## src/rtl/cpu_pkg.sv

```systemverilog
// Shared CPU definitions: memory-port arbiter states, owner codes
// and the line width shared with the fetch line buffers.
package cpu_pkg;

   localparam int ADDR_W_DFLT = 32;
   localparam int LINE_W_DFLT = 128;

   typedef enum logic [1:0] {
      ARB_IDLE    = 2'b00,
      ARB_IF_BUSY = 2'b01,
      ARB_DM_BUSY = 2'b10,
      ARB_IF_DROP = 2'b11
   } arb_st_t;

   typedef enum logic [1:0] {
      OWN_NONE = 2'b00,
      OWN_IF   = 2'b01,
      OWN_DM   = 2'b10
   } arb_own_t;

   // DM has priority unless IF has been starved for too long.
   function automatic arb_own_t arb_pick(
      input logic if_ok,
      input logic dm_ok,
      input logic starved
   );
      arb_own_t own;
      own = OWN_NONE;
      if (if_ok && (!dm_ok || starved))
         own = OWN_IF;
      else if (dm_ok)
         own = OWN_DM;
      return own;
   endfunction

endpackage

```

## src/rtl/mem_port_arb_starve_cnt.sv

```systemverilog
// Saturating count of DM grants taken while IF is waiting.
// Clear wins over increment.
module arb_starve_cnt #(
   parameter int MAX = 4
) (
   input  logic clk,
   input  logic rst_n,
   input  logic inc,
   input  logic clr,
   output logic at_max
);

   logic [2:0] cnt;

   assign at_max = (cnt == 3'(MAX));

   always_ff @(posedge clk or negedge rst_n) begin
      if (!rst_n)
         cnt <= 3'd0;
      else if (clr)
         cnt <= 3'd0;
      else if (inc && !at_max)
         cnt <= cnt + 3'd1;
   end

endmodule

```

## src/rtl/mem_port_arb.sv

```systemverilog
// Single memory port arbiter between IF line refills and the DM stage.
// Holds the bus for a whole transaction and drops flushed IF data.
import cpu_pkg::*;

module mem_port_arb #(
   parameter int ADDR_W     = ADDR_W_DFLT,
   parameter int LINE_W     = LINE_W_DFLT,
   parameter int STARVE_MAX = 4
) (
   input  logic                clk,
   input  logic                rst_n,
   input  logic                if_req,
   input  logic [ADDR_W-1:0]   if_addr,
   input  logic                flush,
   input  logic                dm_req,
   input  logic                dm_we,
   input  logic [ADDR_W-1:0]   dm_addr,
   input  logic [LINE_W-1:0]   dm_wdata,
   input  logic [LINE_W/8-1:0] dm_be,
   input  logic                mem_ack,
   input  logic [LINE_W-1:0]   mem_rdata,
   output logic                mem_req,
   output logic                mem_we,
   output logic [ADDR_W-1:0]   mem_addr,
   output logic [LINE_W-1:0]   mem_wdata,
   output logic [LINE_W/8-1:0] mem_be,
   output logic                if_ack,
   output logic [LINE_W-1:0]   if_rdata,
   output logic                dm_ack,
   output logic [LINE_W-1:0]   dm_rdata,
   output logic [1:0]          curr_st
);

   arb_st_t  st;
   arb_own_t pick;
   logic     idle;
   logic     if_ok;
   logic     at_max;
   logic     gnt_if;
   logic     gnt_dm;
   logic     cnt_inc;
   logic     cnt_clr;

   assign idle    = (st == ARB_IDLE);
   assign if_ok   = if_req & ~flush;
   assign pick    = arb_pick(if_ok, dm_req, at_max);
   assign gnt_if  = idle & (pick == OWN_IF);
   assign gnt_dm  = idle & (pick == OWN_DM);
   assign cnt_inc = gnt_dm & if_req;
   assign cnt_clr = gnt_if | (idle & ~if_req);

   arb_starve_cnt #(
      .MAX(STARVE_MAX)
   ) u_starve (
      .clk   (clk),
      .rst_n (rst_n),
      .inc   (cnt_inc),
      .clr   (cnt_clr),
      .at_max(at_max)
   );

   // A flush in the ack cycle makes the IF line stale.
   assign if_ack   = (st == ARB_IF_BUSY) & mem_ack & ~flush;
   assign dm_ack   = (st == ARB_DM_BUSY) & mem_ack;
   assign if_rdata = mem_rdata;
   assign dm_rdata = mem_rdata;
   assign curr_st  = st;

   always_ff @(posedge clk or negedge rst_n) begin
      if (!rst_n) begin
         st        <= ARB_IDLE;
         mem_req   <= 1'b0;
         mem_we    <= 1'b0;
         mem_addr  <= '0;
         mem_wdata <= '0;
         mem_be    <= '0;
      end else begin
         unique case (st)
            ARB_IDLE: begin
               unique case (1'b1)
                  gnt_if: begin
                     st       <= ARB_IF_BUSY;
                     mem_req  <= 1'b1;
                     mem_we   <= 1'b0;
                     mem_addr <= if_addr;
                     mem_be   <= '1;
                  end
                  gnt_dm: begin
                     st        <= ARB_DM_BUSY;
                     mem_req   <= 1'b1;
                     mem_we    <= dm_we;
                     mem_addr  <= dm_addr;
                     mem_wdata <= dm_wdata;
                     mem_be    <= dm_be;
                  end
                  default: ;
               endcase
            end
            ARB_IF_BUSY: begin
               if (mem_ack) begin
                  st      <= ARB_IDLE;
                  mem_req <= 1'b0;
                  mem_we  <= 1'b0;
                  mem_be  <= '0;
               end else if (flush) begin
                  st <= ARB_IF_DROP;
               end
            end
            ARB_IF_DROP, ARB_DM_BUSY: begin
               if (mem_ack) begin
                  st      <= ARB_IDLE;
                  mem_req <= 1'b0;
                  mem_we  <= 1'b0;
                  mem_be  <= '0;
               end
            end
            default: st <= ARB_IDLE;
         endcase
      end
   end

endmodule

```

## config.mk

```make
export PLATFORM = ihp-sg13g2
export DESIGN_NAME = mem_port_arb
export DESIGN_NICKNAME = d
export VERILOG_FILES = /design/src/rtl/cpu_pkg.sv /design/src/rtl/mem_port_arb_starve_cnt.sv /design/src/rtl/mem_port_arb.sv
export SDC_FILE = /design/constraint.sdc
export NUM_CORES = 1
export LEC_CHECK = 0
export ABC_CLOCK_PERIOD_IN_PS = 3800
export BUFFER_PORTS_ARGS = -buffer_cell sg13g2_buf_4
export CAP_MARGIN = 15
export CORE_AREA = 22 22 248 251
export CTS_CLUSTER_SIZE = 4
export DETAILED_ROUTE_END_ITERATION = 8
export DIE_AREA = 0 0 270 273
export GPL_ROUTABILITY_DRIVEN = 0
export GPL_TIMING_DRIVEN = 0
export PLACE_DENSITY_LB_ADDON = 0.15
export SYNTH_ARGS = -nofsm -noshare
export SYNTH_HDL_FRONTEND = slang
export SYNTH_SLANG_ARGS = --single-unit
```

## constraint.sdc

```tcl
create_clock -name clk -period 3.8 [get_ports clk]
set_clock_uncertainty 0.15 [all_clocks]
set_input_delay 0.19 -clock clk [delete_from_list [all_inputs] [get_ports clk]]
set_output_delay 0.19 -clock clk [all_outputs]
set_load 0.005 [all_outputs]
```

==> run summary, run 1 <==
outcome - complete, but fails checks
violated checks - max-fanout violations
initial antenna violation count - 0
Tmin final - 2.24 ns
WS Path Type - reg -> reg
WL Metal2 - 34500 um
Synthesized Nets - 1211
setup TNS - 0 ns
WL Metal3 - 34800 um
via count - 9497
clock-pin slew of the registers on the worst-case setup and hold paths - 0.03 ns
synth unique cells - 21
share of cells above drive strength 1 - 0.392
# placed instances - 1591
Via density - 5.10
leading area contributor after synthesis - dfrbpq_1
setup bufs post-CTS - 0
required time worst endpoint - 3.91 ns
YS warnings - 1
leakage - 1.63 uW
Max Buffers Root-to-Sink - 3
Die Width - 270 um
Crit. End Element - register
Synth-to-Final Area Change - 94.0%
die height - 273 um
1st-pass router iterations - 4
register area share after synthesis - 0.562
Core Footprint - 0.0512 mm2
clock net sink count - 183
top-area cell type share of the netlist area - 0.562
Rows - 60
# setup viols final - 0
Max-cap violations - 0
CP Data Arrival Time - 2.34 ns
Relative slew margins - 0.833
power per cell area - 304 mW/mm2
All-Layer GR Usage - 0.122
Avg Cell Area, Syn - 18.4 um2
DRC - 0
Resized Gates After CTS - 0
synthesized instance count - 868
Finished Layout Cells - 1862
# port buffers - 650
Metal4 WL - 1370 um
fmax - 0.447 GHz
GRT overflow - 0
crit-path max FO - 8
later-pin clock latency in the skew report - 0.36 ns
Register Area - 0.00896 mm2
dpl hpwl - 57900 um
I/O Pins - 781
Starting DRT DRC Count - 343
CTS buffer count - 49
Final period util - 0.588
Root Buffer - buf_8
Yosys reg bits - 183
nets - 2198
# Taps - 0
Startpoint Class - register
fillers - 2530
ANT cells - 0
Synth Cell Area - 0.0159 mm2
total die area - 0.0737 mm2
Multi-input gate area - 0.00449 mm2
RSZ-0062 raised after global routing - false
fin. max-slew vios - 0
Hold Buf Count CTS - 213
ranking of synthesized cells by area - dfrbpq_1 56%, mux2_1 15%, buf_1 13%
pin count of the biggest net entering global routing - 17
global-route wire length before repair - 96200 um
htree depth - 5
final hold vios - 0
pins over their fanout limit - 1
CTS tree - built
Post-Route WL - 70700 um
Worst-Margin Slew - 0.419 ns
antenna viol nets, final - 0
Initial Util - 0.312
IR drop worst, VDD - 5.88 mV
routed len/inst - 38.0 um
number of global-route vias before repair - 10.5k
Hold Path Class - in -> async
-- routing by layer --
metal	part of all wire	track usage	vias to the layer above
Metal5	0	0	-
Metal4	0.019	0.00595	0
Metal3	0.49	0.215	150
Metal2	0.49	0.272	4547
Metal1	-	-	4800
-- synth_stat cells (all sizes together) --
cell type and n:
and3 1, nor3 19, a21oi 37, inv 7, nand4 2, or2 1
nor2b 1, o21ai 89, dfrbpq 183, nand2 38, nor2 1, buf 306
nand2b 33, nor4 2, and4 1, mux2 128, nand3 18, a21o 1
-- state kept, by name (all words and copies together), names as in the netlist --
register	count
u_starve.cnt	3
mem_req	1
mem_wdata	128
curr_st	2
mem_we	1
mem_addr	32
mem_be	16
-- metrics by stage --
step	utilization	area [um2]	power [uW]	hold slack (ns)	worst slack, ns
after floorplan	-	15900	5190	0.114	2.54
after global placement	0.496	25400	7080	0.125	1.92
after detailed placement	0.506	25900	7160	0.128	1.48
after CTS	0.605	30900	9400	0.125	1.48
after global routing	0.605	30900	9780	0.133	1.35
final	0.605	30900	9400	0.114	1.56
-- layout make-up --
class	instances	share of cell area
Multi-Input combinational cell	372	0.145
Clock inverter	9	0.00158
Clock buffer	49	0.0486
Inverter	7	0.00123
Sequential cell	183	0.290
Buffer	306	0.0792
Timing Repair Buffer	936	0.434
-- final timing paths --
check	cells past startpoint	slack [ns]	startpoint	to
worst min-delay path	2	0.11	rst_n	mem_be[9]$_DFFE_PN0P_
max in group asynchronous	5	2.52	rst_n	mem_addr[2]$_DFFE_PN0P_
worst max register to register	11	1.56	curr_st[1]$_DFFE_PN0P_	mem_wdata[83]$_DFFE_PN0P_
min in group clk	2	0.14	mem_be[7]$_DFFE_PN0P_	mem_be[7]$_DFFE_PN0P_
worst max-delay path	11	1.56	curr_st[1]$_DFFE_PN0P_	mem_wdata[83]$_DFFE_PN0P_
worst min register to register	2	0.14	mem_be[7]$_DFFE_PN0P_	mem_be[7]$_DFFE_PN0P_
-- layout by cell type (no fill, tap or decap) --
cell type,Yosys,layout
nand2_1,38,38
dfrbpq_1,183,183
or2_1,1,1
nor2b_2,1,1
nor3_1,19,19
buf_16,0,16
and4_1,1,1
buf_8,11,44
a21oi_1,37,37
dlygate4sd3_1,0,213
and3_1,1,1
nand3_1,18,18
nand2b_1,33,33
nand4_1,2,2
buf_1,277,350
buf_2,15,15
o21ai_1,89,89
a21o_1,1,1
mux2_1,128,128
nor2_2,1,1
buf_4,3,653
inv_1,7,16
nor4_1,2,2
-- power breakdown --
part           internal [uW]  switching (uW)
Sequential              3890             362
Clock                   1260             645
Combinational           2070            1170
-- logic make-up after synthesis --
kind of cell,share of synthesized area
AOI/OAI and AO/OA,0.0725
buffers and inverters,0.156
DFF,0.562
muxes,0.146
and+or+nand+nor,0.0636
-- worst max-delay path, stage by stage (launching register included) --
cell	delay [ns]
dfrbpq_1	0.23
or2_1	0.11
buf_4	0.09
buf_1	0.16
nor2_2	0.12
nand2_1	0.08
buf_2	0.12
buf_8	0.09
buf_1	0.34
buf_8	0.18
buf_1	0.24
mux2_1	0.24
(Power assumes the default switching activity.)
==> run 2: changes to the inputs <==
--- a/config.mk
+++ b/config.mk
@@ -5,13 +5,13 @@
 export SDC_FILE = /design/constraint.sdc
 export NUM_CORES = 1
 export LEC_CHECK = 0
-export ABC_CLOCK_PERIOD_IN_PS = 3800
+export ABC_CLOCK_PERIOD_IN_PS = 1950
 export BUFFER_PORTS_ARGS = -buffer_cell sg13g2_buf_4
 export CAP_MARGIN = 15
-export CORE_AREA = 22 22 248 251
+export CORE_AREA = 22 22 247 250
 export CTS_CLUSTER_SIZE = 4
 export DETAILED_ROUTE_END_ITERATION = 8
-export DIE_AREA = 0 0 270 273
+export DIE_AREA = 0 0 269 272
 export GPL_ROUTABILITY_DRIVEN = 0
 export GPL_TIMING_DRIVEN = 0
 export PLACE_DENSITY_LB_ADDON = 0.15
==> constraint.sdc (replaced) <==
create_clock -name clk -period 1.95 [get_ports clk]
set_clock_uncertainty 0.15 [all_clocks]
set_input_delay 0.0975 -clock clk [delete_from_list [all_inputs] [get_ports clk]]
set_output_delay 0.0975 -clock clk [all_outputs]
set_load 0.005 [all_outputs]
==> run 2 against run 1 <==
Setup slack lost 1.5 ns; the flow still finishes with violations (max-fanout violations); design area up 0.26%; die area decreased by 0.74%; highest routed layer unchanged.
==> run summary, run 2 (synthesis gave the netlist of run 1 again) <==
outcome - complete, but fails checks
violated checks - max-fanout violations
DRC - 0 (unchanged)
most frequent cells in the layout - 654 x buf_4, 343 x buf_1, 214 x dlygate4sd3_1
crit-path max FO - 8 (unchanged)
Post-Route WL - 70400 um (-0.37%)
clock-pin slew of the registers on the worst-case setup and hold paths - 0.03 ns (about the same)
Multi-input gate area - 0.00449 mm2 (unchanged)
Rows - 60 (unchanged)
Max Buffers Root-to-Sink - 3 (unchanged)
CP Data Arrival Time - 1.95 ns (-0.39 ns)
power per cell area - 580 mW/mm2 (+91%)
# Taps - 0 (unchanged)
RSZ-0062 raised after global routing - false
Largest Register - mem_wdata
die height - 272 um (-0.37%)
antenna viol nets, final - 0 (unchanged)
CTS buffer count - 49 (unchanged)
required time worst endpoint - 2.05 ns (-1.86 ns)
hold_sp - mem_ack
fin. max-slew vios - 0 (unchanged)
Top Registers - mem_wdata (128), mem_addr (32), mem_be (16)
Initial Util - 0.313 (+0.00133)
IR drop worst, VDD - 13.2 mV (+130%)
Synth-to-Final Area Change - 94.5%
1st-pass router iterations - 4 (unchanged)
Relative slew margins - 0.893 (+0.0597)
Die Width - 269 um (-0.37%)
reg2reg setup slack - 0.10 ns (-1.46 ns)
post-place instance area - 0.0259 mm2 (about the same)
htree depth - 5 (unchanged)
All-Layer GR Usage - 0.123 (+0.00143)
number of global-route vias before repair - 10.7k (+2.2%)
WS Path Type - reg -> reg
Register Area - 0.00896 mm2 (unchanged)
clock net sink count - 183 (unchanged)
global-route wire length before repair - 97200 um (+1.1%)
CTS tree - built
routed len/inst - 37.7 um (-0.69%)
Crit Reg-Reg Startpoint - curr_st[1]$_DFFE_PN0P_
via count - 9554 (+0.60%)
Crit. End Element - register
WL Metal2 - 34900 um (+1.1%)
fillers - 2461 (-2.7%)
Hold Path Class - in -> reg
layer carrying the most global-route usage - Metal2
# setup viols final - 0 (unchanged)
share of cells above drive strength 1 - 0.397 (+0.00516)
initial antenna violation count - 0 (unchanged)
routing usage on Metal4 - 0.00120 (-0.00475)
later-pin clock latency in the skew report - 0.37 ns (about the same)
pin count of the biggest net entering global routing - 17 (unchanged)
total die area - 0.0732 mm2 (-0.74%)
Metal4 WL - 809 um (-41%)
nets - 2204 (+0.27%)
max reg flops - 128 (unchanged)
Max-cap violations - 0 (unchanged)
ANT cells - 0 (unchanged)
final hold vios - 0 (unchanged)
Core Footprint - 0.0509 mm2 (-0.43%)
CP startpoint - curr_st[1]$_DFFE_PN0P_
WL Metal3 - 34700 um (-0.29%)
most common cell after layout, fill and taps aside - buf_4
Root Buffer - buf_8
dpl hpwl - 57200 um (-1.3%)
# port buffers - 650 (unchanged)
Tmin final - 1.85 ns (-0.388 ns)
Metal2 Resource Use GR - 0.279 (+0.00697)
Metal3 GRT Util - 0.219 (+0.00324)
Worst-Margin Slew - 0.269 ns (-0.150 ns)
GRT overflow - 0 (unchanged)
leakage - 1.62 uW (-0.52%)
dpl ws - -0.354 ns (-1.83 ns)
Starting DRT DRC Count - 353 (+2.9%)
final instance area - 0.0310 mm2 (+0.26%)
fmax - 0.542 GHz (+21%)
I/O Pins - 781 (unchanged)
final worst slack - 0.103 ns (-1.46 ns)
Final period util - 0.947 (+0.359)
Via density - 5.11 (+0.28%)
Startpoint Class - register
pins over their fanout limit - 1 (unchanged)
## run 2: changes by cell type in the layout (fill, tap and decap cells not counted)
cell / before / now
buf_1: 350 / 343
buf_2: 15 / 26
buf_4: 653 / 654
dlygate4sd3_1: 213 / 214
## run 2: report_power, final
group | internal, uW | switching (uW)
Sequential | 7580 | 720
Combinational | 3760 | 2240
Clock | 2450 | 1250
Total | 13800 | 4210
## run 2: worst paths after layout
path,to,depth (start not counted)
max in group asynchronous,mem_wdata[67]$_DFFE_PN0P_,6
max reg2reg,mem_addr[4]$_DFFE_PN0P_,11
min reg2reg,mem_addr[25]$_DFFE_PN0P_,2
min in group asynchronous,mem_wdata[71]$_DFFE_PN0P_,3
min,curr_st[0]$_DFFE_PN0P_,3
max,mem_addr[4]$_DFFE_PN0P_,11
## run 2: timing repair
item,CTS,global route
setup buffers,0,3
hold buffers,214,0
endpoints found under the hold margin,183,0
cloned,0,0
resized for setup,10,3
pin swaps,0,1
setup endpoints to repair,74,59
## run 2: critical path: stages (launching register included)
cell and delay [ns]:
dfrbpq_1 0.22, or2_1 0.10, buf_4 0.09, buf_2 0.12
a21o_1 0.09, buf_1 0.07, buf_2 0.10, buf_2 0.09
buf_1 0.20, nand2_1 0.09, o21ai_1 0.04, dlygate4sd3_1 0.37
## run 2: per-layer routing
metal,part of all wire,vias to the layer above
Metal5,0,-
Metal4,0.011,0
Metal3,0.49,119
Metal2,0.50,4627
Metal1,-,4808
## run 2: through the flow
stage          hold slack (ns)  setup TNS, ns  instances  power, uW  utilization
2_1_floorplan           0.0213              0        868      10100            -
3_3_place_gp             0.115              0       1518      13800        0.498
3_5_place_dp             0.115         -19.97       1593      13900        0.509
4_1_cts                 0.0899              0       1865      18000        0.608
5_1_grt                 0.0781              0       1868      18800        0.609
6_report                 0.113              0       1868      18000        0.609
## run 2: layout make-up
| cell class | count | area share |
|---|---|---|
| sequential | 183 | 0.289 |
| clock inverter | 9 | 0.00158 |
| inverter | 7 | 0.00123 |
| buffer | 306 | 0.0790 |
| clock buffer | 49 | 0.0485 |
| timing repair buffer | 942 | 0.436 |
| multi-input combinational | 372 | 0.145 |
==> run 3: changes to the inputs <==
--- a/config.mk
+++ b/config.mk
@@ -17,4 +17,5 @@
 export PLACE_DENSITY_LB_ADDON = 0.15
 export SYNTH_ARGS = -nofsm -noshare
 export SYNTH_HDL_FRONTEND = slang
+export SYNTH_HIERARCHICAL = 1
 export SYNTH_SLANG_ARGS = --single-unit
==> run 3 against run 2 <==
Utilization down 0.93 points; setup slack better by 0.043 ns; highest routed layer is now Metal5; first-iteration DRC count down 2.3%; the run still ends with max-fanout violations unresolved; global-route usage up 0.081 points; largest power group unchanged; non-clock buffer count down 28; sequential cell count unchanged; sequential share of layout area up 0.45 points; area after synthesis down 2.7%; power down 15%; cell count down 3.4%.
==> run summary, run 3 <==
antenna viol nets, final - 0 (unchanged)
# port buffers - 652 (+0.31%)
crit-path max FO - 8 (unchanged)
violated checks - max-fanout violations
synth unique cells - 26 (+24%)
YS warnings - 4 (+3)
Relative slew margins - 0.895 (+0.00228)
CP Data Arrival Time - 1.90 ns (-0.05 ns)
Root Buffer - buf_8
I/O Pins - 781 (unchanged)
power per cell area - 500 mW/mm2 (-14%)
most common cell after layout, fill and taps aside - buf_4
initial antenna violation count - 0 (unchanged)
post-place instance area - 0.0254 mm2 (-1.9%)
Metal3 GRT Util - 0.205 (-0.0131)
Initial Util - 0.304 (-0.00851)
Yosys reg bits - 183 (unchanged)
leading area contributor after synthesis - dfrbpq_1
WS Path Type - reg -> reg
IR drop worst, VDD - 12.9 mV (-2.6%)
Finished Layout Cells - 1804 (-3.4%)
Rows - 60 (unchanged)
GRT overflow - 0 (unchanged)
Main synth FF type - dfrbpq_1
layer carrying the most global-route usage - Metal2
nets - 2140 (-2.9%)
total die area - 0.0732 mm2 (unchanged)
number of global-route vias before repair - 10.1k (-5.8%)
top-area cell type share of the netlist area - 0.578 (+0.0157)
Crit. End Element - register
# Taps - 0 (unchanged)
# placed instances - 1532 (-3.8%)
Synth-to-Final Area Change - 96.9%
clock-pin slew of the registers on the worst-case setup and hold paths - 0.03 ns (about the same)
CTS tree - built
most frequent cell after synthesis - buf_1
pin count of the biggest net entering global routing - 17 (unchanged)
CP startpoint - u_starve/cnt[1]$_DFFE_PN0P_
Post-synth top cells - 258 x buf_1, 183 x dfrbpq_1, 128 x mux2_1, 99 x o21ai_1, 37 x nor2_1
htree depth - 5 (unchanged)
Top Registers - mem_wdata (128), mem_addr (32), mem_be (16)
Crit Reg-Reg Startpoint - u_starve/cnt[1]$_DFFE_PN0P_
Hold Path Class - in -> reg
setup bufs post-CTS - 0 (unchanged)
via count - 9131 (-4.4%)
global-route wire length before repair - 95900 um (-1.4%)
final hold vios - 0 (unchanged)
Synthesized Nets - 1160 (-4.2%)
routed len/inst - 39.2 um (+3.9%)
fin. max-slew vios - 0 (unchanged)
routing usage on Metal4 - 0.00701 (+0.00581)
Worst-Margin Slew - 0.264 ns (-0.00571 ns)
required time worst endpoint - 2.05 ns (about the same)
Tmin final - 1.80 ns (-0.0429 ns)
die height - 272 um (unchanged)
Max-cap violations - 0 (unchanged)
register area share after synthesis - 0.578 (+0.0157)
Via density - 5.06 (-1.0%)
Starting DRT DRC Count - 345 (-2.3%)
leakage - 1.64 uW (+1.4%)
later-pin clock latency in the skew report - 0.36 ns (about the same)
Post-Route WL - 70700 um (+0.37%)
1st-pass router iterations - 4 (unchanged)
DRC - 0 (unchanged)
Largest Register - mem_wdata
most frequent cells in the layout - 664 x buf_4, 313 x buf_1, 214 x dlygate4sd3_1
RSZ-0062 raised after global routing - false
final instance area - 0.0305 mm2 (-1.5%)
dpl hpwl - 58800 um (+2.8%)
fmax - 0.554 GHz (+2.4%)
synthesized instance count - 817 (-5.9%)
clock net sink count - 183 (unchanged)
ANT cells - 0 (unchanged)
Max Buffers Root-to-Sink - 3 (unchanged)
max reg flops - 128 (unchanged)
Startpoint Class - register
share of cells above drive strength 1 - 0.415 (+0.0174)
Metal2 Resource Use GR - 0.294 (+0.0149)
Avg Cell Area, Syn - 19.0 um2 (+3.4%)
All-Layer GR Usage - 0.124 (+0.000813)
Final period util - 0.925 (-0.0220)
Core Footprint - 0.0509 mm2 (unchanged)
Die Width - 269 um (unchanged)
CTS buffer count - 49 (unchanged)
# setup viols final - 0 (unchanged)
ranking of synthesized cells by area - dfrbpq_1 58%, mux2_1 15%, buf_1 12%
outcome - complete, but fails checks
Synth Cell Area - 0.0155 mm2 (-2.7%)
hold_sp - dm_we
overall power - 15300 uW (-15%)
fillers - 2506 (+1.8%)
pins over their fanout limit - 1 (unchanged)
-- run 3: path summary, 6_finish.rpt --
check,to,slack [ns],cells past startpoint
max,mem_addr[28]$_DFFE_PN0P_,0.15,11
min in group asynchronous,u_starve/cnt[2]$_DFFE_PN0P_,0.14,3
min,mem_we$_DFFE_PN0P_,0.12,4
min reg2reg,mem_addr[29]$_DFFE_PN0P_,0.14,2
max reg2reg,mem_addr[28]$_DFFE_PN0P_,0.15,11
max in group asynchronous,mem_wdata[66]$_DFFE_PN0P_,0.77,6
-- run 3: cell families (layout without fill, tap and decap cells) --
group                     count (synthesis)  count (layout)  synth area share
AOI/OAI and AO/OA                       105             105            0.0623
xor gates and xnor gates                  2               2           0.00187
buffers and inverters                   312            1299             0.164
DFF                                     183             183             0.578
muxes                                   128             128             0.150
and+or+nand+nor                          87              87            0.0436
-- run 3: final cells by class --
class / instances / area, um2 / area share
clock buffer: 49 / 1500 / 0.0492
buffer: 291 / 2440 / 0.0798
sequential: 183 / 8960 / 0.293
inverter: 21 / 114 / 0.00374
timing repair buffer: 929 / 13500 / 0.441
multi-input combinational: 322 / 4010 / 0.131
clock inverter: 9 / 49.0 / 0.00160
-- run 3: layer usage --
metal / share of wire / wire length, um
Metal4: 0.027 / 1880
Metal5: 0.00044 / 31
Metal2: 0.51 / 36000
Metal3: 0.46 / 32700
-- run 3: critical path, stage by stage, from the launching register on --
cell and delay [ns]:
dfrbpq_1 0.19, nand2b_2 0.12, nor2_2 0.07, nand3b_1 0.11, and3_2 0.13, buf_8 0.08
buf_8 0.09, buf_2 0.09, buf_2 0.13, nor2_1 0.07, o21ai_1 0.08, dlygate4sd3_1 0.39
-- run 3: power by group --
group,switching [uW],internal [uW],total [uW]
clock,1260,2450,3710
combinational,1530,2880,4410
sequential,455,6700,7160
-- run 3: timing repair --
item | CTS | global route
hold endpoints to repair | 183 | 0
pin swaps | 0 | 1
hold buffers | 214 | 0
resized for setup | 7 | 10
setup endpoints to repair | 71 | 34
-- run 3: through the flow --
| step | hold slack [ns] | util | setup TNS (ns) | setup WS [ns] |
|---|---|---|---|---|
| after floorplan | 0.0266 | - | 0 | 0.550 |
| after global placement | 0.109 | 0.490 | 0 | 0.0942 |
| after detailed placement | 0.111 | 0.499 | -20.48 | -0.588 |
| after CTS | 0.0953 | 0.599 | 0 | 0.0267 |
| after global routing | 0.104 | 0.600 | 0 | 0.00783 |
| final | 0.121 | 0.600 | 0 | 0.146 |
